### src/rtl/inst_prefetch_queue_if.sv
// Fetch/decode-side bundle of the instruction prefetch queue.
// The master modport is the fetch unit plus decoder; the slave modport is the queue itself.
interface inst_prefetch_queue_if #(
  parameter int DATA_W  = 8,
  parameter int DEPTH   = 16,
  parameter int POP_MAX = 3
);
  localparam int CW = $clog2(DEPTH) + 1;

  logic                      push_valid;
  logic [DATA_W-1:0]         push_data;
  logic                      push_ready;
  logic [1:0]                pop_len;
  logic [POP_MAX*DATA_W-1:0] peek_data;
  logic [POP_MAX-1:0]        peek_valid;
  logic [CW-1:0]             queue_count;
  logic                      fetch_req;
  logic                      pop_err;

  modport master (
    output push_valid, push_data, pop_len,
    input  push_ready, peek_data, peek_valid, queue_count, fetch_req, pop_err
  );

  modport slave (
    input  push_valid, push_data, pop_len,
    output push_ready, peek_data, peek_valid, queue_count, fetch_req, pop_err
  );
endinterface

### src/rtl/inst_prefetch_queue.sv
// Circular byte FIFO between fetch and decode: one push per cycle, a POP_MAX-byte peek window,
// and a variable-length retire of up to POP_MAX bytes per cycle. Flushed by a taken branch.
module inst_prefetch_queue #(
  parameter int DATA_W    = 8,
  parameter int DEPTH     = 16,
  parameter int POP_MAX   = 3,
  parameter int FETCH_LWM = 4
) (
  input  logic                  queue_clk,
  input  logic                  queue_reset_n,
  input  logic                  queue_flush,
  inst_prefetch_queue_if.slave  q
);
  localparam int AW = $clog2(DEPTH);
  localparam int CW = AW + 1;
  localparam logic [CW-1:0] DEPTH_C   = CW'(DEPTH);
  localparam logic [CW-1:0] POP_MAX_C = CW'(POP_MAX);
  localparam logic [CW-1:0] LWM_C     = CW'(FETCH_LWM);

  logic [DATA_W-1:0] mem [DEPTH];
  logic [AW-1:0]     rd_ptr;
  logic [AW-1:0]     wr_ptr;
  logic [CW-1:0]     count;
  logic              pop_err_q;

  logic              push_acc;
  logic [CW-1:0]     pop_len_ext;
  logic              pop_nz;
  logic              pop_legal;
  logic              pop_illegal;
  logic [AW-1:0]     peek_idx;

  assign q.push_ready  = queue_reset_n & (count != DEPTH_C);
  assign q.queue_count = count;
  assign q.fetch_req   = queue_reset_n & ~queue_flush & ((DEPTH_C - count) >= LWM_C);
  assign q.pop_err     = pop_err_q;

  assign push_acc    = q.push_valid & q.push_ready & ~queue_flush;
  assign pop_len_ext = CW'(q.pop_len);
  assign pop_nz      = (pop_len_ext != '0);
  assign pop_legal   = pop_nz && (pop_len_ext <= POP_MAX_C) && (pop_len_ext <= count);
  assign pop_illegal = pop_nz && !pop_legal;

  // Window slots beyond the current occupancy read as zero so decode never sees stale bytes.
  always_comb begin
    q.peek_data  = '0;
    q.peek_valid = '0;
    peek_idx     = '0;
    for (int i = 0; i < POP_MAX; i++) begin
      peek_idx = rd_ptr + AW'(i);
      if (CW'(i) < count) begin
        q.peek_valid[i]                = 1'b1;
        q.peek_data[i*DATA_W +: DATA_W] = mem[peek_idx];
      end
    end
  end

  always_ff @(posedge queue_clk) begin
    if (!queue_reset_n) begin
      rd_ptr    <= '0;
      wr_ptr    <= '0;
      count     <= '0;
      pop_err_q <= 1'b0;
    end else if (queue_flush) begin
      rd_ptr    <= '0;
      wr_ptr    <= '0;
      count     <= '0;
      pop_err_q <= 1'b0;
    end else begin
      if (push_acc)
        wr_ptr <= wr_ptr + 1'b1;
      if (pop_legal)
        rd_ptr <= rd_ptr + AW'(q.pop_len);
      count     <= count + CW'(push_acc) - (pop_legal ? pop_len_ext : '0);
      pop_err_q <= pop_illegal;
    end
  end

  // Storage carries no reset; occupancy alone decides what is visible.
  always_ff @(posedge queue_clk) begin
    if (push_acc)
      mem[wr_ptr] <= q.push_data;
  end
endmodule
### src/flat_wrapper.sv
// flat-port wrapper written by rule: the top's interface ports become plain ports
module inst_prefetch_queue_flat 
#(
  parameter int DATA_W    = 8,
  parameter int DEPTH     = 16,
  parameter int POP_MAX   = 3,
  parameter int FETCH_LWM = 4
)
  (queue_clk, queue_reset_n, queue_flush, q_push_valid, q_push_data, q_pop_len, q_push_ready, q_peek_data, q_peek_valid, q_queue_count, q_fetch_req, q_pop_err);
  inst_prefetch_queue_if #(.DATA_W(DATA_W), .DEPTH(DEPTH), .POP_MAX(POP_MAX)) q_i ();
  input  logic queue_clk;
  input  logic queue_reset_n;
  input  logic queue_flush;
  input wire logic [$bits(q_i.push_valid)-1:0] q_push_valid;
  input wire logic [$bits(q_i.push_data)-1:0] q_push_data;
  input wire logic [$bits(q_i.pop_len)-1:0] q_pop_len;
  output wire logic [$bits(q_i.push_ready)-1:0] q_push_ready;
  output wire logic [$bits(q_i.peek_data)-1:0] q_peek_data;
  output wire logic [$bits(q_i.peek_valid)-1:0] q_peek_valid;
  output wire logic [$bits(q_i.queue_count)-1:0] q_queue_count;
  output wire logic [$bits(q_i.fetch_req)-1:0] q_fetch_req;
  output wire logic [$bits(q_i.pop_err)-1:0] q_pop_err;
  assign q_i.push_valid = q_push_valid;
  assign q_i.push_data = q_push_data;
  assign q_i.pop_len = q_pop_len;
  assign q_push_ready = q_i.push_ready;
  assign q_peek_data = q_i.peek_data;
  assign q_peek_valid = q_i.peek_valid;
  assign q_queue_count = q_i.queue_count;
  assign q_fetch_req = q_i.fetch_req;
  assign q_pop_err = q_i.pop_err;
  inst_prefetch_queue #(.DATA_W(DATA_W), .DEPTH(DEPTH), .POP_MAX(POP_MAX), .FETCH_LWM(FETCH_LWM)) u_core (.queue_clk(queue_clk), .queue_reset_n(queue_reset_n), .queue_flush(queue_flush), .q(q_i));
endmodule
### config.mk
export PLATFORM = asap7
export DESIGN_NAME = inst_prefetch_queue_flat
export DESIGN_NICKNAME = d
export VERILOG_FILES = /design/src/rtl/inst_prefetch_queue_if.sv /design/src/rtl/inst_prefetch_queue.sv /design/src/flat_wrapper.sv
export SDC_FILE = /design/constraint.sdc
export NUM_CORES = 1
export LEC_CHECK = 0
export BUFFER_PORTS_ARGS = -buffer_cell BUFx2_ASAP7_75t_R
export CAP_MARGIN = 20
export CORE_MARGIN = 0.5
export CORE_UTILIZATION = 62
export CORNER = TC
export DETAILED_ROUTE_END_ITERATION = 12
export GPL_TIMING_DRIVEN = 0
export PLACE_DENSITY = 0.82
export REMOVE_ABC_BUFFERS = 1
export SLEW_MARGIN = 25
export SYNTH_ARGS = -nofsm -noshare
export SYNTH_HDL_FRONTEND = slang
export SYNTH_SLANG_ARGS = --single-unit
export TNS_END_PERCENT = 5
### constraint.sdc
# times in ps, capacitances in fF
create_clock -name queue_clk -period 510 [get_ports queue_clk]
set_clock_uncertainty 5 [all_clocks]
set_input_delay 51 -clock queue_clk [delete_from_list [all_inputs] [get_ports queue_clk]]
set_output_delay 51 -clock queue_clk [all_outputs]
set_load 0.5 [all_outputs]
### asap7_excerpts/config.mk
# Some lines of asap7/config.mk
# The design's config.mk overrides what is set with ?=.
export DONT_USE_CELLS          = *x1p*_ASAP7* *xp*_ASAP7*
export DONT_USE_CELLS          += SDF* ICG*
export PLACE_DENSITY ?= 0.60
export MIN_ROUTING_LAYER       ?= M2
export MIN_CLK_ROUTING_LAYER   ?= M4
export MAX_ROUTING_LAYER       ?= M7
### asap7_excerpts/tech.lef
# Some lines of asap7/lef/asap7_tech_1x_201209.lef
LAYER M2
  TYPE ROUTING ;
  DIRECTION HORIZONTAL ;
  WIDTH 0.018 ;
  PITCH 0.045 0.036 ;
END M2
LAYER M3
  TYPE ROUTING ;
  DIRECTION VERTICAL ;
  PITCH 0.036 ;
  WIDTH 0.018 ;
END M3
LAYER M4
  TYPE ROUTING ;
  DIRECTION HORIZONTAL ;
  PITCH 0.048 ;
  WIDTH 0.024 ;
END M4
LAYER M5
  TYPE ROUTING ;
  DIRECTION VERTICAL ;
  PITCH 0.048 ;
  WIDTH 0.024 ;
END M5
LAYER M6
  TYPE ROUTING ;
  DIRECTION HORIZONTAL ;
  PITCH 0.064 ;
  WIDTH 0.032 ;
END M6
LAYER M7
  TYPE ROUTING ;
  DIRECTION VERTICAL ;
  PITCH 0.064 ;
  WIDTH 0.032 ;
  TYPE ROUTING ;
  DIRECTION VERTICAL ;
END M7
# Some lines of asap7/lef/asap7sc7p5t_28_R_1x_220121a.lef
SITE asap7sc7p5t
  CLASS CORE ;
  SIZE 0.054 BY 0.270 ;
END asap7sc7p5t
### asap7_excerpts/setRC.tcl
# Some lines of asap7/setRC.tcl
# kohm/um and fF/um, for estimates until the routed wires are extracted.
set_layer_rc -layer M2 -resistance 4.62311E-02 -capacitance 1.84542E-01
set_layer_rc -layer M3 -resistance 3.63251E-02 -capacitance 1.53955E-01
set_layer_rc -layer M4 -resistance 2.03083E-02 -capacitance 1.89434E-01
set_layer_rc -layer M5 -resistance 1.93005E-02 -capacitance 1.71593E-01
set_layer_rc -layer M6 -resistance 1.18619E-02 -capacitance 1.76146E-01
set_layer_rc -layer M7 -resistance 1.25311E-02 -capacitance 1.47030E-01
set_wire_rc -signal -resistance 3.23151E-02 -capacitance 1.73323E-01
set_wire_rc -clock -resistance 5.13971E-02 -capacitance 1.44549E-01
### asap7_excerpts/cells.lib
/* Excerpt of the cell library that the flow read, with its values unchanged. Cells: for some kinds
   of gate, the type with the most total area after synthesis of run 1. Some cells of the worst
   setup path after layout of run 1 are included. Some of that path's arcs have their delay table,
   in full. Where several tables fit an arc's edges, the slowest sets its delay; tables that set no
   delay on this path are left out. The other tables are samples, cut to their first index points.
   All files have the units and conditions of the first. Everything else is left out. */
/* asap7/lib/NLDM/asap7sc7p5t_AO_RVT_TT_nldm_211120.lib.gz */
library (asap7sc7p5t_AO_RVT_TT_nldm_211120) {
  delay_model : table_lookup;
  capacitive_load_unit (1,ff);
  leakage_power_unit : "1pW";
  time_unit : "1ps";
  voltage_unit : "1V";
  input_threshold_pct_fall : 50;
  input_threshold_pct_rise : 50;
  nom_temperature : 25;
  nom_voltage : 0.7;
  output_threshold_pct_fall : 50;
  output_threshold_pct_rise : 50;
  slew_lower_threshold_pct_fall : 10;
  slew_lower_threshold_pct_rise : 10;
  slew_upper_threshold_pct_fall : 90;
  slew_upper_threshold_pct_rise : 90;
  operating_conditions (PVT_0P7V_25C) {
    process : 1;
    temperature : 25;
    voltage : 0.7;
  }
  cell (AO21x1_ASAP7_75t_R) {
    area : 0.08748;
    leakage_power () {
      value : 121.333;
    }
    pin (Y) {
      direction : output;
      function : "(A1 * A2) + (B)";
    }
    pin (A1) {
      direction : input;
      capacitance : 0.556025;
      rise_capacitance : 0.556025;
      fall_capacitance : 0.547479;
    }
    pin (A2) {
      direction : input;
      capacitance : 0.57002;
      rise_capacitance : 0.57002;
      fall_capacitance : 0.56961;
    }
    pin (B) {
      direction : input;
      capacitance : 0.570737;
      rise_capacitance : 0.56451;
      fall_capacitance : 0.570737;
    }
  }
}
/* asap7/lib/NLDM/asap7sc7p5t_INVBUF_RVT_TT_nldm_220122.lib.gz */
library (asap7sc7p5t_INVBUF_RVT_TT_nldm_211120) {
  lu_table_template (delay_template_7x7_x1) {
    variable_1 : input_net_transition;
    variable_2 : total_output_net_capacitance;
  }
  cell (BUFx16f_ASAP7_75t_R) {
    area : 0.32076;
    pin (Y) {
      direction : output;
      function : "A";
      timing () {
        related_pin : "A";
        timing_sense : positive_unate;
        timing_type : combinational;
        cell_rise (delay_template_7x7_x1) {
          index_1 ("5, 10, 20, 40, 80, 160, 320");
          index_2 ("11.52, 23.04, 46.08, 92.16, 184.32, 368.64, 737.28");
          values ( \
            "19.1772, 22.9693, 29.707, 42.4928, 67.6744, 117.893, 218.222", \
            "20.9114, 24.624, 31.5039, 44.159, 69.3558, 119.726, 219.897", \
            "24.3386, 28.1273, 34.8729, 47.6477, 72.843, 123.064, 223.385", \
            "30.0609, 33.8714, 40.6627, 53.4562, 78.6306, 128.842, 229.17", \
            "37.9194, 41.8929, 48.7512, 61.5961, 86.8282, 137.048, 237.35", \
            "48.2994, 52.5262, 59.6076, 72.4361, 97.6291, 147.914, 248.26", \
            "62.1226, 66.9361, 74.4148, 87.382, 112.536, 162.591, 263" \
          );
        }
      }
    }
    pin (A) {
      direction : input;
      capacitance : 2.34187;
      rise_capacitance : 2.34154;
      fall_capacitance : 2.34187;
    }
  }
}
/* asap7/lib/NLDM/asap7sc7p5t_OA_RVT_TT_nldm_211120.lib.gz */
library (asap7sc7p5t_OA_RVT_TT_nldm_211120) {
  lu_table_template (delay_template_7x7_x1) {
    variable_1 : input_net_transition;
    variable_2 : total_output_net_capacitance;
  }
  cell (OA211x2_ASAP7_75t_R) {
    area : 0.11664;
    leakage_power () {
      value : 158.446;
    }
    pin (Y) {
      direction : output;
      function : "(A1 * B * C) + (A2 * B * C)";
      timing () {
        related_pin : "C";
        timing_sense : positive_unate;
        timing_type : combinational;
        when : "(A1 * A2 * B)";
        cell_fall (delay_template_7x7_x1) {
          index_1 ("5, 10, 20, 40, 80, 160, 320");
          index_2 ("1.44, 2.88, 5.76, 11.52, 23.04, 46.08, 92.16");
          values ( \
            "37.0058, 41.0607, 47.5157, 58.1901, 77.7215, 115.512, 190.652", \
            "38.6479, 42.7264, 49.1665, 59.8445, 79.4002, 117.215, 192.336", \
            "42.104, 46.1781, 52.5883, 63.3702, 82.926, 120.724, 195.861", \
            "49.774, 53.8421, 60.2916, 71.0875, 90.6308, 128.458, 203.58", \
            "64.0913, 68.2256, 74.6866, 85.4773, 104.973, 142.811, 217.838", \
            "86.499, 91.0953, 98.195, 109.334, 129.061, 166.855, 241.953", \
            "118.42, 123.889, 131.769, 143.737, 163.894, 201.632, 276.585" \
          );
        }
      }
    }
    pin (A1) {
      direction : input;
      capacitance : 0.488092;
      rise_capacitance : 0.483123;
      fall_capacitance : 0.488092;
    }
    pin (A2) {
      direction : input;
      capacitance : 0.516908;
      rise_capacitance : 0.516651;
      fall_capacitance : 0.516908;
    }
    pin (B) {
      direction : input;
      capacitance : 0.393812;
      rise_capacitance : 0.393812;
      fall_capacitance : 0.387549;
    }
    pin (C) {
      direction : input;
      capacitance : 0.404454;
      rise_capacitance : 0.404454;
      fall_capacitance : 0.395856;
    }
  }
}
/* asap7/lib/NLDM/asap7sc7p5t_SEQ_RVT_TT_nldm_220123.lib */
library (asap7sc7p5t_SEQ_RVT_TT_nldm_220123) {
  power_lut_template (passive_power_template_7x1) {
    variable_1 : input_transition_time;
  }
  cell (DFFHQNx1_ASAP7_75t_R) {
    area : 0.2916;
    leakage_power () {
      value : 229.737;
    }
    pin (QN) {
      direction : output;
      function : "IQN";
    }
    pin (CLK) {
      direction : input;
      capacitance : 0.474736;
      rise_capacitance : 0.474467;
      fall_capacitance : 0.474736;
      internal_power () {
        when : "(!D * !QN)";
        fall_power (passive_power_template_7x1) {
          index_1 ("5, 10");
          values ( \
            "0.573837, 0.570405" \
          );
        }
      }
    }
    pin (D) {
      direction : input;
      capacitance : 0.558822;
      rise_capacitance : 0.558822;
      fall_capacitance : 0.555706;
    }
    ff (IQN,IQNN) {
      clocked_on : "CLK";
      next_state : "!D";
    }
  }
}
/* asap7/lib/NLDM/asap7sc7p5t_SIMPLE_RVT_TT_nldm_211120.lib.gz */
library (asap7sc7p5t_SIMPLE_RVT_TT_nldm_211120) {
  lu_table_template (delay_template_7x7_x1) {
    variable_1 : input_net_transition;
    variable_2 : total_output_net_capacitance;
  }
  power_lut_template (power_template_7x7_x1) {
    variable_1 : input_transition_time;
    variable_2 : total_output_net_capacitance;
  }
  cell (NAND2x1_ASAP7_75t_R) {
    area : 0.08748;
    leakage_power () {
      value : 91.2355;
    }
    pin (Y) {
      direction : output;
      function : "(!A) + (!B)";
      internal_power () {
        related_pin : "B";
        rise_power (power_template_7x7_x1) {
          index_1 ("5, 10, 20");
          index_2 ("0.72, 1.44, 2.88");
          values ( \
            "0.193895, 0.201608, 0.207855", \
            "0.186267, 0.19231, 0.1993", \
            "0.178721, 0.183319, 0.190284" \
          );
        }
      }
    }
    pin (A) {
      direction : input;
      capacitance : 0.990183;
      rise_capacitance : 0.990183;
      fall_capacitance : 0.953971;
    }
    pin (B) {
      direction : input;
      capacitance : 0.990331;
      rise_capacitance : 0.988843;
      fall_capacitance : 0.990331;
    }
  }
  cell (NOR2x1_ASAP7_75t_R) {
    area : 0.08748;
    leakage_power () {
      value : 82.0628;
    }
    pin (Y) {
      direction : output;
      function : "(!A * !B)";
    }
    pin (A) {
      direction : input;
      capacitance : 1.00136;
      rise_capacitance : 0.963743;
      fall_capacitance : 1.00136;
    }
    pin (B) {
      direction : input;
      capacitance : 1.01718;
      rise_capacitance : 1.01718;
      fall_capacitance : 1.01471;
    }
  }
  cell (OR3x1_ASAP7_75t_R) {
    area : 0.08748;
    pin (Y) {
      direction : output;
      function : "(A) + (B) + (C)";
      timing () {
        related_pin : "C";
        timing_sense : positive_unate;
        timing_type : combinational;
        cell_fall (delay_template_7x7_x1) {
          index_1 ("5, 10, 20, 40, 80, 160, 320");
          index_2 ("0.72, 1.44, 2.88, 5.76, 11.52, 23.04, 46.08");
          values ( \
            "27.9606, 31.5357, 37.4773, 47.77, 66.8839, 104.335, 178.991", \
            "29.074, 32.6708, 38.621, 48.8835, 68.0187, 105.477, 180.134", \
            "31.1625, 34.7543, 40.6799, 50.9759, 70.111, 107.56, 182.219", \
            "34.8504, 38.4776, 44.4442, 54.7112, 73.8859, 111.315, 185.969", \
            "40.131, 43.9123, 50.0861, 60.5315, 79.814, 117.305, 191.944", \
            "47.9471, 51.9898, 58.5046, 69.3361, 88.8213, 126.511, 201.259", \
            "60.1479, 64.6324, 71.6151, 82.9485, 102.859, 140.383, 215.225" \
          );
        }
      }
    }
    pin (A) {
      direction : input;
      capacitance : 0.591509;
      rise_capacitance : 0.591509;
      fall_capacitance : 0.589412;
    }
    pin (B) {
      direction : input;
      capacitance : 0.553062;
      rise_capacitance : 0.541743;
      fall_capacitance : 0.553062;
    }
    pin (C) {
      direction : input;
      capacitance : 0.553348;
      rise_capacitance : 0.540973;
      fall_capacitance : 0.553348;
    }
  }
}
After elaboration in Yosys (flattened, before gate mapping)

Memories as Yosys holds them, arrays and structs flattened. A register that Yosys moved wholly into a read port is not among the register bits.
Cells that the tools add are included.

Bits in registers: 14
Memory bits (writable): 128
Input port bits: 14
Output and inout port bits: 35
Word-level logic and storage cells: 43
Memories: 1

Memories:

| name       | words | width | read ports | clocked after Yosys merged registers in | wr ports | line                      | text |
|---|---|---|---|---|---|---|---|
| u_core.mem | 16    | 8     | 3          | 1                                       | 1        | inst_prefetch_queue.sv:20 | `logic [DATA_W-1:0] mem [DEPTH];` |

Add/subtract/negate cells: 7
Magnitude comparators: 6
Equal/unequal tests: 1
Multiplexer cells: 11
Bitwise logic cells: 7
Reductions and logical operators: 6

Operators by type and width:

| cell                                                              | count |
|---|---|
| two-way mux 8 bit                                                 | 3 |
| < comparator 1 x 5 -> 1 bit, first input constant                 | 2 |
| adder 4 x 1 -> 4 bit, second input constant                       | 2 |
| two-way mux 4 bit                                                 | 2 |
| adder 5 x 1 -> 5 bit                                              | 1 |
| bitwise AND 1 bit                                                 | 5 |
| greater-or-equal comparator 5 x 3 -> 1 bit, second input constant | 1 |
| less-or-equal comparator 2 x 5 -> 1 bit                           | 1 |
| < comparator 2 x 5 -> 1 bit, first input constant                 | 1 |
| two-way mux 1 bit                                                 | 5 |
| != test 5 bit, second input constant                              | 1 |
| nonzero test 5 bit                                                | 1 |
| subtractor 5 bit                                                  | 1 |
| subtractor 5 bit, first input constant                            | 1 |
| adder 4 x 2 -> 4 bit                                              | 1 |
| adder 4 x 2 -> 4 bit, second input constant                       | 1 |
| logical AND 1 bit                                                 | 3 |
| less-or-equal comparator 2 bit, second input constant             | 1 |
| two-way mux 2 bit                                                 | 1 |
| inverter 1 bit                                                    | 2 |
| OR reduction 2 bit                                                | 1 |
| zero test 1 bit                                                   | 1 |

Logic depth before layout (Yosys ltp)

Gate-level depths: netlist of run 1.

Word-level depth: 6
Depth in mapped cells: 12

Worst setup path after synthesis of run 1

OpenSTA, ideal clock, no wires.

Path type: register to register
Start point: register u_core.count[1] (netlist: u_core.q.queue_count[1])
End point: register u_core.count[3] (netlist: u_core.q.queue_count[3])
Library setup time: 17.2 ps
Data arrival time: 353.1 ps
Required time: 487.8 ps
Path slack: 134.7 ps
Stages on the path, launching flop included: 11
Cells stage by stage: DFFHQNx1 BUFx2 AND5x1 OR3x1 OA21x2 AND3x1 FAx1 FAx1 XNOR2x2 XNOR2x2 AND2x2

Word-level cells in the longest chain between the ends: 6
Elaborated cells on any way between the ends: 9

Ends and longest elaborated chain:

| item                           | line                      | text |
|---|---|---|
| start, declared                | inst_prefetch_queue.sv:23 | `logic [CW-1:0] count;` |
| start signal, assigned         | inst_prefetch_queue.sv:74 | `count <= count + CW'(push_acc) - (pop_legal ? pop_len_ext : '0);` |
| != test 5 bit                  | inst_prefetch_queue.sv:33 | `assign q.push_ready = queue_reset_n & (count != DEPTH_C);` |
| bitwise AND 1 bit              | inst_prefetch_queue.sv:33 |  |
| bitwise AND 1 bit (2 in a row) | inst_prefetch_queue.sv:38 | `assign push_acc = q.push_valid & q.push_ready & ~queue_flush;` |
| adder 5 x 1 -> 5 bit           | inst_prefetch_queue.sv:74 |  |
| subtractor 5 bit (*)           | inst_prefetch_queue.sv:74 |  |

Mark *: on every way between the ends. The rest lies on a longest branch, timed or not.
A chain may end at the register's enable or synchronous reset.

Worst setup path in the final report of run 1

Start point: register u_core.rd_ptr[0]
End point: output q_peek_data[23]

Word-level cells in the longest chain between the ends: 3

Ends and longest elaborated chain:

| item                     | line                      | text |
|---|---|---|
| start, declared          | inst_prefetch_queue.sv:21 | `logic [AW-1:0] rd_ptr;` |
| start signal, assigned   | inst_prefetch_queue.sv:73 | `rd_ptr <= rd_ptr + AW'(q.pop_len);` |
| adder 4 x 2 -> 4 bit     | inst_prefetch_queue.sv:50 | `peek_idx = rd_ptr + AW'(i);` |
| memory read (16 x 8 bit) | --                        |  |
| two-way mux 8 bit        | inst_prefetch_queue.sv:51 | `if (CW'(i) < count) begin` |
| end, declared            | flat_wrapper.sv:18        | `output wire logic [$bits(q_i.peek_data)-1:0] q_peek_data;` |

No other way between the ends.

The excerpt's cells in the synthesized netlist of run 1

Cells by type:

| library cell     | count | area of all instances (um^2) |
|---|---|---|
| DFFHQNx1         | 146   | 42.574 |
| NAND2x1          | 217   | 18.983 |
| OA211x2          | 152   | 17.729 |
| AO21x1           | 133   | 11.635 |
| NOR2x1           | 75    | 6.561 |
| OR3x1            | 51    | 4.461 |
| other types (33) | 485   | 43.376 |
| total            | 1259  | 145.319 |

Slew, load and delay along the final worst setup path of run 1

With extracted wires. A load is pins plus wire; the timer also models wire resistance, so a delay can differ from the table's value at that load.

Path type: register to output
Clock arrival at the launching flip-flop: 84.6 ps

Arc by arc:

| library cell | pins      | edges        | wire delay to the input (ps) | slew at the input (ps) | fanout | load (fF) | cell delay (ps) | arrival at the output (ps) |
|---|---|---|---|---|---|---|---|---|
| DFFHQNx3     | CLK to QN | rise to rise | 0.0                          | 16.4                   | 4      | 5.10      | 74.1            | 158.7 |
| BUFx16f      | A to Y    | rise to rise | 0.4                          | 36.5                   | 42     | 33.24     | 29.9            | 188.9 |
| INVx5        | A to Y    | rise to fall | 19.6                         | 66.2                   | 32     | 23.50     | 32.0            | 240.5 |
| BUFx16f      | A to Y    | fall to fall | 1.2                          | 53.2                   | 33     | 25.27     | 35.3            | 276.9 |
| OA211x2      | C to Y    | fall to fall | 13.5                         | 47.5                   | 1      | 0.78      | 50.6            | 340.9 |
| OR3x1        | C to Y    | fall to fall | 0.1                          | 13.4                   | 1      | 0.81      | 30.2            | 371.2 |
| OA211x2      | B to Y    | fall to fall | 0.1                          | 13.1                   | 1      | 0.71      | 35.8            | 407.0 |
| AO21x1       | B to Y    | fall to fall | 0.1                          | 12.9                   | 1      | 1.09      | 24.3            | 431.4 |
| BUFx2        | A to Y    | fall to fall | 0.2                          | 12.5                   | 1      | 0.57      | 19.2            | 450.8 |

Data arrival time: 450.8 ps
Required time: 454.0 ps
Path slack: 3.2 ps

==> impl_metrics.tcl, run 1 <==
set metrics [dict create \
    status "completed" \
    cts_sinks 146 \
    nets 1251 \
    dp_hpwl_um 2064 \
    drc_errors 0 \
    hold_class "input pin to flop" \
    slew_headroom_pct 29.02 \
    post-route-min-period_ps 506.8 \
    synthToLayoutAreaGrowth_pct 5.247 \
    detail-route-antenna-nets 0 \
    leakagePower_nw 165.8 \
    overflow 0 \
    syn-instance-count 1259 \
    drt-total-wl_um 3340 \
    cp-end-kind "primary output" \
    via_per_inst 8.247 \
    power_mw 1.586 \
    grt_first_pass_wirelength_um 5041 \
    track_usage_pct 15.19 \
    cp.arrival_ps 451 \
    cts-root-buf "BUFx4" \
    worst_pin_slew_ps 227.1 \
    worstSetupStartpointType "flop" \
    crit_buf_inv 4 \
    max_freq_mhz 1973 \
    rsz0062_at_grt "true" \
    die_area_um2 266.0 \
    synth.lib_cells_used.distinct 39 \
    synth_area_um2 145.3 \
    ys_seq_area_share_pct 29.30 \
    htree_num_levels 4 \
    grt_pass1_vias 9737 \
    ir_worst_vdd_v 0.004281 \
    critical_path_class "flop to primary output" \
    die_x_um 16.31 \
    timing.setup.tns_ps 0 \
    required_ps 454 \
    min_delay_path_depth 2 \
    nFillCells 1216 \
    firstDrtPassIters 4 \
    slew_viol_final 0 \
    core_um2 230.2 \
    antenna_cells 0 \
    drive_gt1_share_pct 34.64 \
    drv_cap 0 \
    clk_pin_slew_ps 17 \
    io_pins 49 \
    gp_congestion 0.5804 \
    path_cells "BUFx16f -> INVx5 -> BUFx16f -> OA211x2 -> OR3x1 -> OA211x2 -> AO21x1 -> BUFx2" \
    numCtsBuffers 17 \
    ys_ff_latch 146 \
    period_share_pct 99.38 \
    dr.first_iter.drc_count 417 \
    fp.dieH_um 16.31 \
    fp-row-count 56 \
    via_count 11207 \
    r2r_cells 9 \
    power_density_nw_per_um2 10370 \
    initial_core_util_pct 63.11 \
    clk_latency_ps 86 \
    wire_per_inst_um 2.458 \
    numPortBuffers 48 \
    crit_slowest_cell "DFFHQNx3" \
    cts_tree "built" \
    grt_max_degree 43 \
    yosys_warnings 1 \
    cp_top_family "buffers and inverters" \
    cts_buffer_depth 2 \
    worstPathMaxFanout 42 \
    path_depth 8 \
    critPathMaxStageDelay_ps 74 \
    final-seq-area_um2 42.69 \
    multiInputGateArea_um2 87.35 \
    avgSynthCellArea_um2 0.1154 \
    setup_viol 0 \
    hold_viol 0 \
]
==> power by group <==
group / internal [mW] / leakage (nW) / switching, mW
clock network: 0.220 / 8.62 / 0.144
registers: 0.383 / 31.9 / 0.0439
logic: 0.436 / 125 / 0.360
total: 1.04 / 166 / 0.548
==> final cells by class <==
class / count / area share, %
sequential: 146 / 27.91
tap: 112 / 2.135
clock buffer: 25 / 3.403
timing repair buffer: 73 / 5.605
multi-input combinational: 882 / 57.11
inverter: 114 / 3.403
clock inverter: 7 / 0.4290
==> per-layer routing <==
| layer | track usage [%] | vias to the layer above | routed length (µm) |
|---|---|---|---|
| M3 | 31.26 | 893 | 1658 |
| M5 | 2.580 | 5 | 56 |
| M2 | 35.97 | 5973 | 1157 |
| M1 | - | 4233 | - |
| M6 | 0 | 0 | 4 |
| M4 | 3.978 | 103 | 462 |
| M7 | 0 | - | 0 |
==> cell usage after synthesis (all sizes together) <==
cell    number  area, µm²
OAI21       35      4.082
AND4        10      1.050
BUF        117      10.44
OA21        82      8.369
AOI211       1     0.1750
DFFHQN     146      42.57
OAI22        5     0.7290
XOR2         3     0.4811
OA22         4     0.5832
AND5         2     0.2333
OR3         51      4.461
AO21       139      12.25
OR4          5     0.5249
AOI22        1     0.1458
AOI21       12      1.400
FA           3     0.6124
XNOR2       11      1.764
AND3        16      1.400
OR5          2     0.2479
OR2         14      1.225
AO32         3     0.3499
AND2        32      2.858
NOR2        77      6.853
INV        114      5.074
NAND2      217      18.98
OA211      152      17.73
AO33         5     0.7290
==> cells by family after synthesis <==
kind of cell | count (synthesis) | share of synthesized area (%)
AO/OA/AOI/OAI | 439 | 32.03
XOR/XNOR | 14 | 1.545
adder cells (fa/ha/maj) | 3 | 0.4214
buffers and inverters | 231 | 10.68
flip-flops | 146 | 29.30
AND/OR/NAND/NOR | 426 | 26.04
==> layout by cell type (no fill, tap or decap), types with 14 or more instances in the layout <==
master	n
AND2x2	31
NAND2x1	216
AND3x1	16
BUFx10	20
BUFx2	54
DFFHQNx1	142
OR3x1	51
AO21x1	133
NOR2x1	74
OA211x2	152
OA21x2	82
OAI21x1	35
INVx1	108
OR2x2	14
==> worst paths after layout <==
kind                           start  slack [ps]                       to
max                 u_core.rd_ptr[0]           3          q_peek_data[23]
min                   q_push_data[5]           8         u_core.mem[4][5]
max reg2reg  u_core.q.queue_count[1]         107  u_core.q.queue_count[3]
min reg2reg         u_core.mem[8][1]          50         u_core.mem[8][1]
==> sequential cells by signal (all words and copies together) (netlist names), named ones only <==
register / flops
u_core.rd_ptr: 4
u_core.mem: 128
u_core.q.queue_count: 5
u_core.q.pop_err: 1
u_core.wr_ptr: 4
==> timing repair <==
item,4_1_cts,5_1_grt
hold buffers,4,0
setup buffers,6,3
gates resized for setup,5,3
pin swaps,1,0
gates cloned,0,1
setup endpoints to repair,24,19
hold endpoints to repair,2,0
==> metrics by stage <==
stage               std cells  worst slack, ps  utilization [%]  hold WS, ps  area, µm²
finish                   1359            3.167            66.43        7.867      152.9
global route             1359           -2.772            66.43        5.442      152.9
CTS                      1355           -3.643            66.15        7.702      152.3
detailed placement       1313            50.62            63.12        49.97      145.3
global placement         1302           -941.8            61.52        49.37      141.6
floorplan                1142           -659.8                -        47.42      134.9
Power figures use the tool's default switching activity.
==> run 2, diff against run 1 <==
==> constraint.sdc (replaced) <==
# times in ps, capacitances in fF
create_clock -name queue_clk -period 510 [get_ports queue_clk]
set_clock_uncertainty 5 [all_clocks]
set_input_delay 25.5 -clock queue_clk [delete_from_list [all_inputs] [get_ports queue_clk]]
set_output_delay 25.5 -clock queue_clk [all_outputs]
set_load 0.5 [all_outputs]
==> impl_metrics.tcl, run 2 (same netlist as run 1, synthesis figures left out) <==
set metrics [dict create \
    drv_cap 0 \
    via_count 11293 \
    hold_viol 0 \
    initial_core_util_pct 63.11 \
    clk_latency_ps 88 \
    drt-total-wl_um 3334 \
    critical_path_class "flop to primary output" \
    path_cells "BUFx16f -> INVx3 -> BUFx16f -> OA211x2 -> OR3x1 -> OA211x2 -> AO21x1 -> BUFx2" \
    cts_sinks 146 \
    slew_viol_final 0 \
    setup_viol 0 \
    worstSetupStartpointType "flop" \
    cts_buffer_depth 2 \
    slew_headroom_pct 29.28 \
    grt_pass1_vias 9792 \
    worst_hold_slack_ps 0.4667 \
    fp-row-count 56 \
    largest_reg_flops 128 \
    dp_hpwl_um 2064 \
    numCtsBuffers 17 \
    hold_class "input pin to flop" \
    grt_first_pass_wirelength_um 5055 \
    required_ps 480 \
    overflow 0 \
    max_freq_mhz 1984 \
    crit_buf_inv 4 \
    detail-route-antenna-nets 0 \
    fp.dieH_um 16.31 \
    cts-root-buf "BUFx4" \
    post-route-min-period_ps 504.0 \
    ir_worst_vdd_v 0.004129 \
    top_register "u_core.mem" \
    drc_errors 0 \
    track_usage_pct 15.22 \
    grt_max_degree 43 \
    period_share_pct 98.83 \
    rsz0062_at_grt "false" \
    via_per_inst 8.207 \
    status "completed" \
    power_density_nw_per_um2 10320 \
    utilization_pct 66.74 \
    wire_per_inst_um 2.423 \
    crit_slowest_cell "DFFHQNx3" \
    nets 1268 \
    dr.first_iter.drc_count 359 \
    firstDrtPassIters 4 \
    die_area_um2 266.0 \
    core_um2 230.2 \
    layout_commonest_cell "NAND2x1" \
    worst_pin_slew_ps 226.3 \
    clk_pin_slew_ps 18 \
    die_x_um 16.31 \
    gp_congestion 0.5804 \
    cp-end-kind "primary output" \
    leakagePower_nw 165.2 \
    timing.setup.tns_ps 0 \
    cp.arrival_ps 474 \
    drive_gt1_share_pct 35.28 \
    worstPathMaxFanout 42 \
    synthToLayoutAreaGrowth_pct 5.749 \
    htree_num_levels 4 \
    io_pins 49 \
    numPortBuffers 48 \
    antenna_cells 0 \
    final_cell_mix "NAND2x1 (217), OA211x2 (152), DFFHQNx1 (142), AO21x1 (133), INVx1 (109)" \
    cts_tree "built" \
    cp_top_family "buffers and inverters" \
    critPathMaxStageDelay_ps 74 \
]
[run 2: path summary, 6_finish.rpt]
kind                      endpoint  depth (start not counted)  slack (ps)        startpoint
setup / recovery   q_peek_data[23]                          8           6  u_core.rd_ptr[0]
hold / removal    u_core.mem[4][3]                          3         0.5    q_push_data[3]
hold reg to reg   u_core.mem[8][1]                          1          51  u_core.mem[8][1]
setup reg to reg              flop                          8          89  u_core.rd_ptr[0]
[run 2: metrics by stage]
stage	cell area [µm²]	setup slack (ps)	std cells	total power, mW
2_1_floorplan	134.9	-634.3	1142	1.025
3_3_place_gp	141.6	-916.3	1302	1.194
3_5_place_dp	145.3	75.65	1313	1.214
4_1_cts	153.1	-0.1927	1369	1.578
5_1_grt	153.7	10.14	1376	1.627
6_report	153.7	5.952	1376	1.586
[run 2: cell type report]
class / count / area (µm²)
clock buffer: 25 / 5.205
tap: 112 / 3.266
fill: 1219 / 76.57
inverter: 114 / 5.147
clock inverter: 7 / 0.6561
multi-input combinational: 882 / 87.23
sequential: 146 / 42.69
timing repair buffer: 90 / 9.477
[run 2: report_power, final]
part | internal (mW) | leakage, nW | switching (mW)
sequential | 0.382 | 31.9 | 0.0436
clock | 0.220 | 8.62 | 0.145
combinational | 0.437 | 125 | 0.358
[run 2: metal layers]
metal | wire length [µm] | share of wire (%) | global-route usage (%)
M5 | 56 | 1.7 | 2.642
M7 | 0 | 0 | 0
M3 | 1662 | 50 | 31.22
M4 | 474 | 14 | 4.319
M2 | 1139 | 34 | 35.76
M6 | 0 | 0 | 0
[run 2: timing repair]
action	4_1_cts	5_1_grt
resized for setup	1	1
hold buffers	22	4
setup buffers	2	3
hold endpoints to repair	146	17
pin swaps	0	0
endpoints found under the setup margin	14	15
[run 2: worst register-to-register path: stages, from the launching register on]
cell      delay (ps)
DFFHQNx3          80
BUFx16f           33
INVx3             75
BUFx16f           40
AND2x2            44
FAx1              21
OR4x1             51
XOR2x2            37
AND2x2            21
==> run 3, diff against run 2 <==
Settings changed: ABC_AREA set to 1, CORE_UTILIZATION 62 to 63, CTS_CLUSTER_SIZE set to 12, PLACE_DENSITY 0.82 to 0.83.
==> impl_metrics.tcl, run 3 <==
set metrics [dict create \
    status "completed" \
    path_cells "INVx5 -> NOR2x2 -> BUFx6f -> INVx1 -> OAI22x1 -> OA21x2 -> OAI21x1 -> AOI21x1 -> BUFx2" \
    synth_ff_type "DFFHQNx1" \
    grt_pass1_vias 11007 \
    cp_top_family "buffers and inverters" \
    track_usage_pct 16.84 \
    final_cell_mix "AO21x1 (274), INVx1 (164), DFFHQNx1 (142), OAI21x1 (126), NAND2x1 (101)" \
    slew_viol_final 0 \
    core_um2 238.5 \
    synthTopCellsByCount "AO21x1 (275), INVx1 (170), DFFHQNx1 (146), OAI21x1 (126), NAND2x1 (101)" \
    wire_per_inst_um 2.659 \
    initial_core_util_pct 64.02 \
    setup_viol 0 \
    hold_viol 0 \
    synth_largest_area_cell "DFFHQNx1" \
    drv_cap 0 \
    crit_buf_inv 4 \
    ys_ff_latch 146 \
    dr_wl_m3_um 2052 \
    synth_area_um2 152.7 \
    die_area_um2 274.5 \
    ys_seq_area_share_pct 27.88 \
    combPwrFrac_pct 31.4 \
    ir_worst_vdd_v 0.004087 \
    swShare_pct 31.54 \
    yosys_warnings 1 \
    utilization_pct 68.07 \
    cts_buffer_depth 2 \
    drt-total-wl_um 3912 \
    finalNonFillerCells 1471 \
    top_register "u_core.mem" \
    numCtsBuffers 17 \
    numPortBuffers 48 \
    worst_hold_slack_ps 3.887 \
    io_pins 49 \
    slew_headroom_pct 41.65 \
    cts_tree "built" \
    switchingPower_uw 349.5 \
    layout_commonest_cell "AO21x1" \
    fp.dieH_um 16.57 \
    largest_reg_flops 128 \
    via_per_inst 8.470 \
    intPower_uw 758.5 \
    synth.lib_cells_used.distinct 33 \
    gp_congestion 0.6019 \
    dp_cells 1422 \
    syn-instance-count 1356 \
    avgSynthCellArea_um2 0.1126 \
    leakagePower_nw 162.8 \
    die_x_um 16.57 \
    critical_path_class "flop to primary output" \
    nFillCells 1295 \
    overflow 0 \
    power_density_nw_per_um2 6826 \
    m2Wirelength_um 1182 \
    detail-route-antenna-nets 0 \
    post-route-min-period_ps 509.7 \
    clockPowerShare_pct 34.4 \
    wl_m4_um 604 \
    htree_num_levels 4 \
    cp-end-kind "primary output" \
    seq_power_share_pct 34.2 \
    antenna_cells 0 \
    grt_first_pass_wirelength_um 5856 \
    critPathMaxStageDelay_ps 107 \
    drc_errors 0 \
    synth.most_common_cell "AO21x1" \
    grt_max_degree 53 \
    rsz0062_at_grt "true" \
    dr.first_iter.drc_count 293 \
    ys_top_cells_by_area "DFFHQNx1 (28%), AO21x1 (16%), OAI21x1 (9.6%)" \
    via_count 12459 \
    clk_pin_slew_ps 16 \
    worstPathMaxFanout 26 \
    drive_gt1_share_pct 18.64 \
    period_share_pct 99.94 \
    worst_pin_slew_ps 186.7 \
    cts-root-buf "BUFx4" \
    synthToLayoutAreaGrowth_pct 6.321 \
    cts_sinks 146 \
    required_ps 480 \
    firstDrtPassIters 4 \
    max_freq_mhz 1962 \
    crit_slowest_cell "DFFHQNx3" \
    highest_layer "M6" \
    dp_hpwl_um 2418 \
    clk_latency_ps 86 \
    hold_class "input pin to flop" \
    worstSetupStartpointType "flop" \
    nets 1361 \
    synth_top_area_share_pct 27.88 \
    cp.arrival_ps 479 \
    synth-async-reset-ratio_pct 0 \
    fp-row-count 57 \
]
==> run 3: cell types whose count changed after synthesis, sizes merged, moves of 23 or more <==
cell | previous run | this run
NAND2 | 217 | 110
OA211 | 152 | 3
AO21 | 139 | 276
AND2 | 32 | 9
INV | 114 | 176
AO22 | 0 | 95
OAI21 | 35 | 126
AOI21 | 12 | 35
==> run 3: worst reg2reg max path, stage by stage, from the launching register on <==
cell	delay (ps)
DFFHQNx1	84
NAND2x2	29
NOR2x1	19
AND2x4	25
NOR2x2	36
NAND2x2	71
OR3x1	112
OAI21x1	26
==> run 3: per-layer routing <==
| metal | GRT usage, % | vias to the layer above |
|---|---|---|
| M1 | - | 4608 |
| M7 | 0 | - |
| M2 | 37.15 | 6651 |
| M3 | 36.84 | 1083 |
| M5 | 2.637 | 6 |
| M6 | 0 | 0 |
| M4 | 4.633 | 111 |
==> run 3: power by group through the flow <==
stage	Clock (mW)	Combinational, mW	Sequential, mW
final	0.381	0.348	0.379
after global routing	0.390	0.361	0.379
after CTS	0.379	0.341	0.380
after detailed placement	0	0.337	0.390
after global placement	0	0.333	0.396
after floorplan	0	0.257	0.391
==> run 3: final cells by class <==
class                      count  area (µm²)  area share [%]
clock buffer                  26       5.555           3.422
tap                          114       3.324           2.048
sequential                   146       42.68           26.29
clock inverter                 6      0.5832          0.3592
timing repair buffer          79       8.500           5.236
inverter                     176       8.063           4.966
multi-input combinational    924       93.65           57.68
==> run 3: timing repair <==
action / CTS / global route
endpoints found under the hold margin: 14 / 0
hold buffers: 9 / 0
pin swaps: 0 / 2
setup buffers: 1 / 1
gates resized for setup: 14 / 6
setup endpoints to repair: 18 / 18
==> run 3: cells by family after synthesis <==
logic type               Yosys count  share of synthesized area [%]
adder cells (fa/ha/maj)            3                         0.4010
flip-flops                       146                          27.88
AND/OR/NAND/NOR                  286                          17.27
XOR/XNOR                           5                         0.5252
buffers and inverters            286                          10.91
AO/OA/AOI/OAI                    630                          43.01
==> run 3: path summary, 6_finish.rpt <==
kind | startpoint | end | slack [ps] | cells after the start
worst max-delay path | u_core.rd_ptr[0] | q_peek_data[9] | 0.3 | 9
worst min register to register | u_core.mem[12][4] | u_core.mem[12][4] | 57 | 2
worst max register to register | u_core.q.queue_count[1] | u_core.mem[4][0] | 84 | 7
worst min-delay path | q_pop_len[1] | flop | 4 | 4
==> run 3: through the flow <==
stage / total power, mW / area, µm² / TNS (ps) / worst slack [ps]
floorplan: 0.6482 / 143.8 / -705.0 / -74.93
CTS: 1.100 / 161.2 / 0 / 2.047
finish: 1.108 / 162.3 / 0 / 0.3100
global route: 1.131 / 162.3 / -9.806 / -6.762
detailed placement: 0.7279 / 154.0 / -60.21 / -10.65
global placement: 0.7287 / 150.7 / -4482 / -282.5
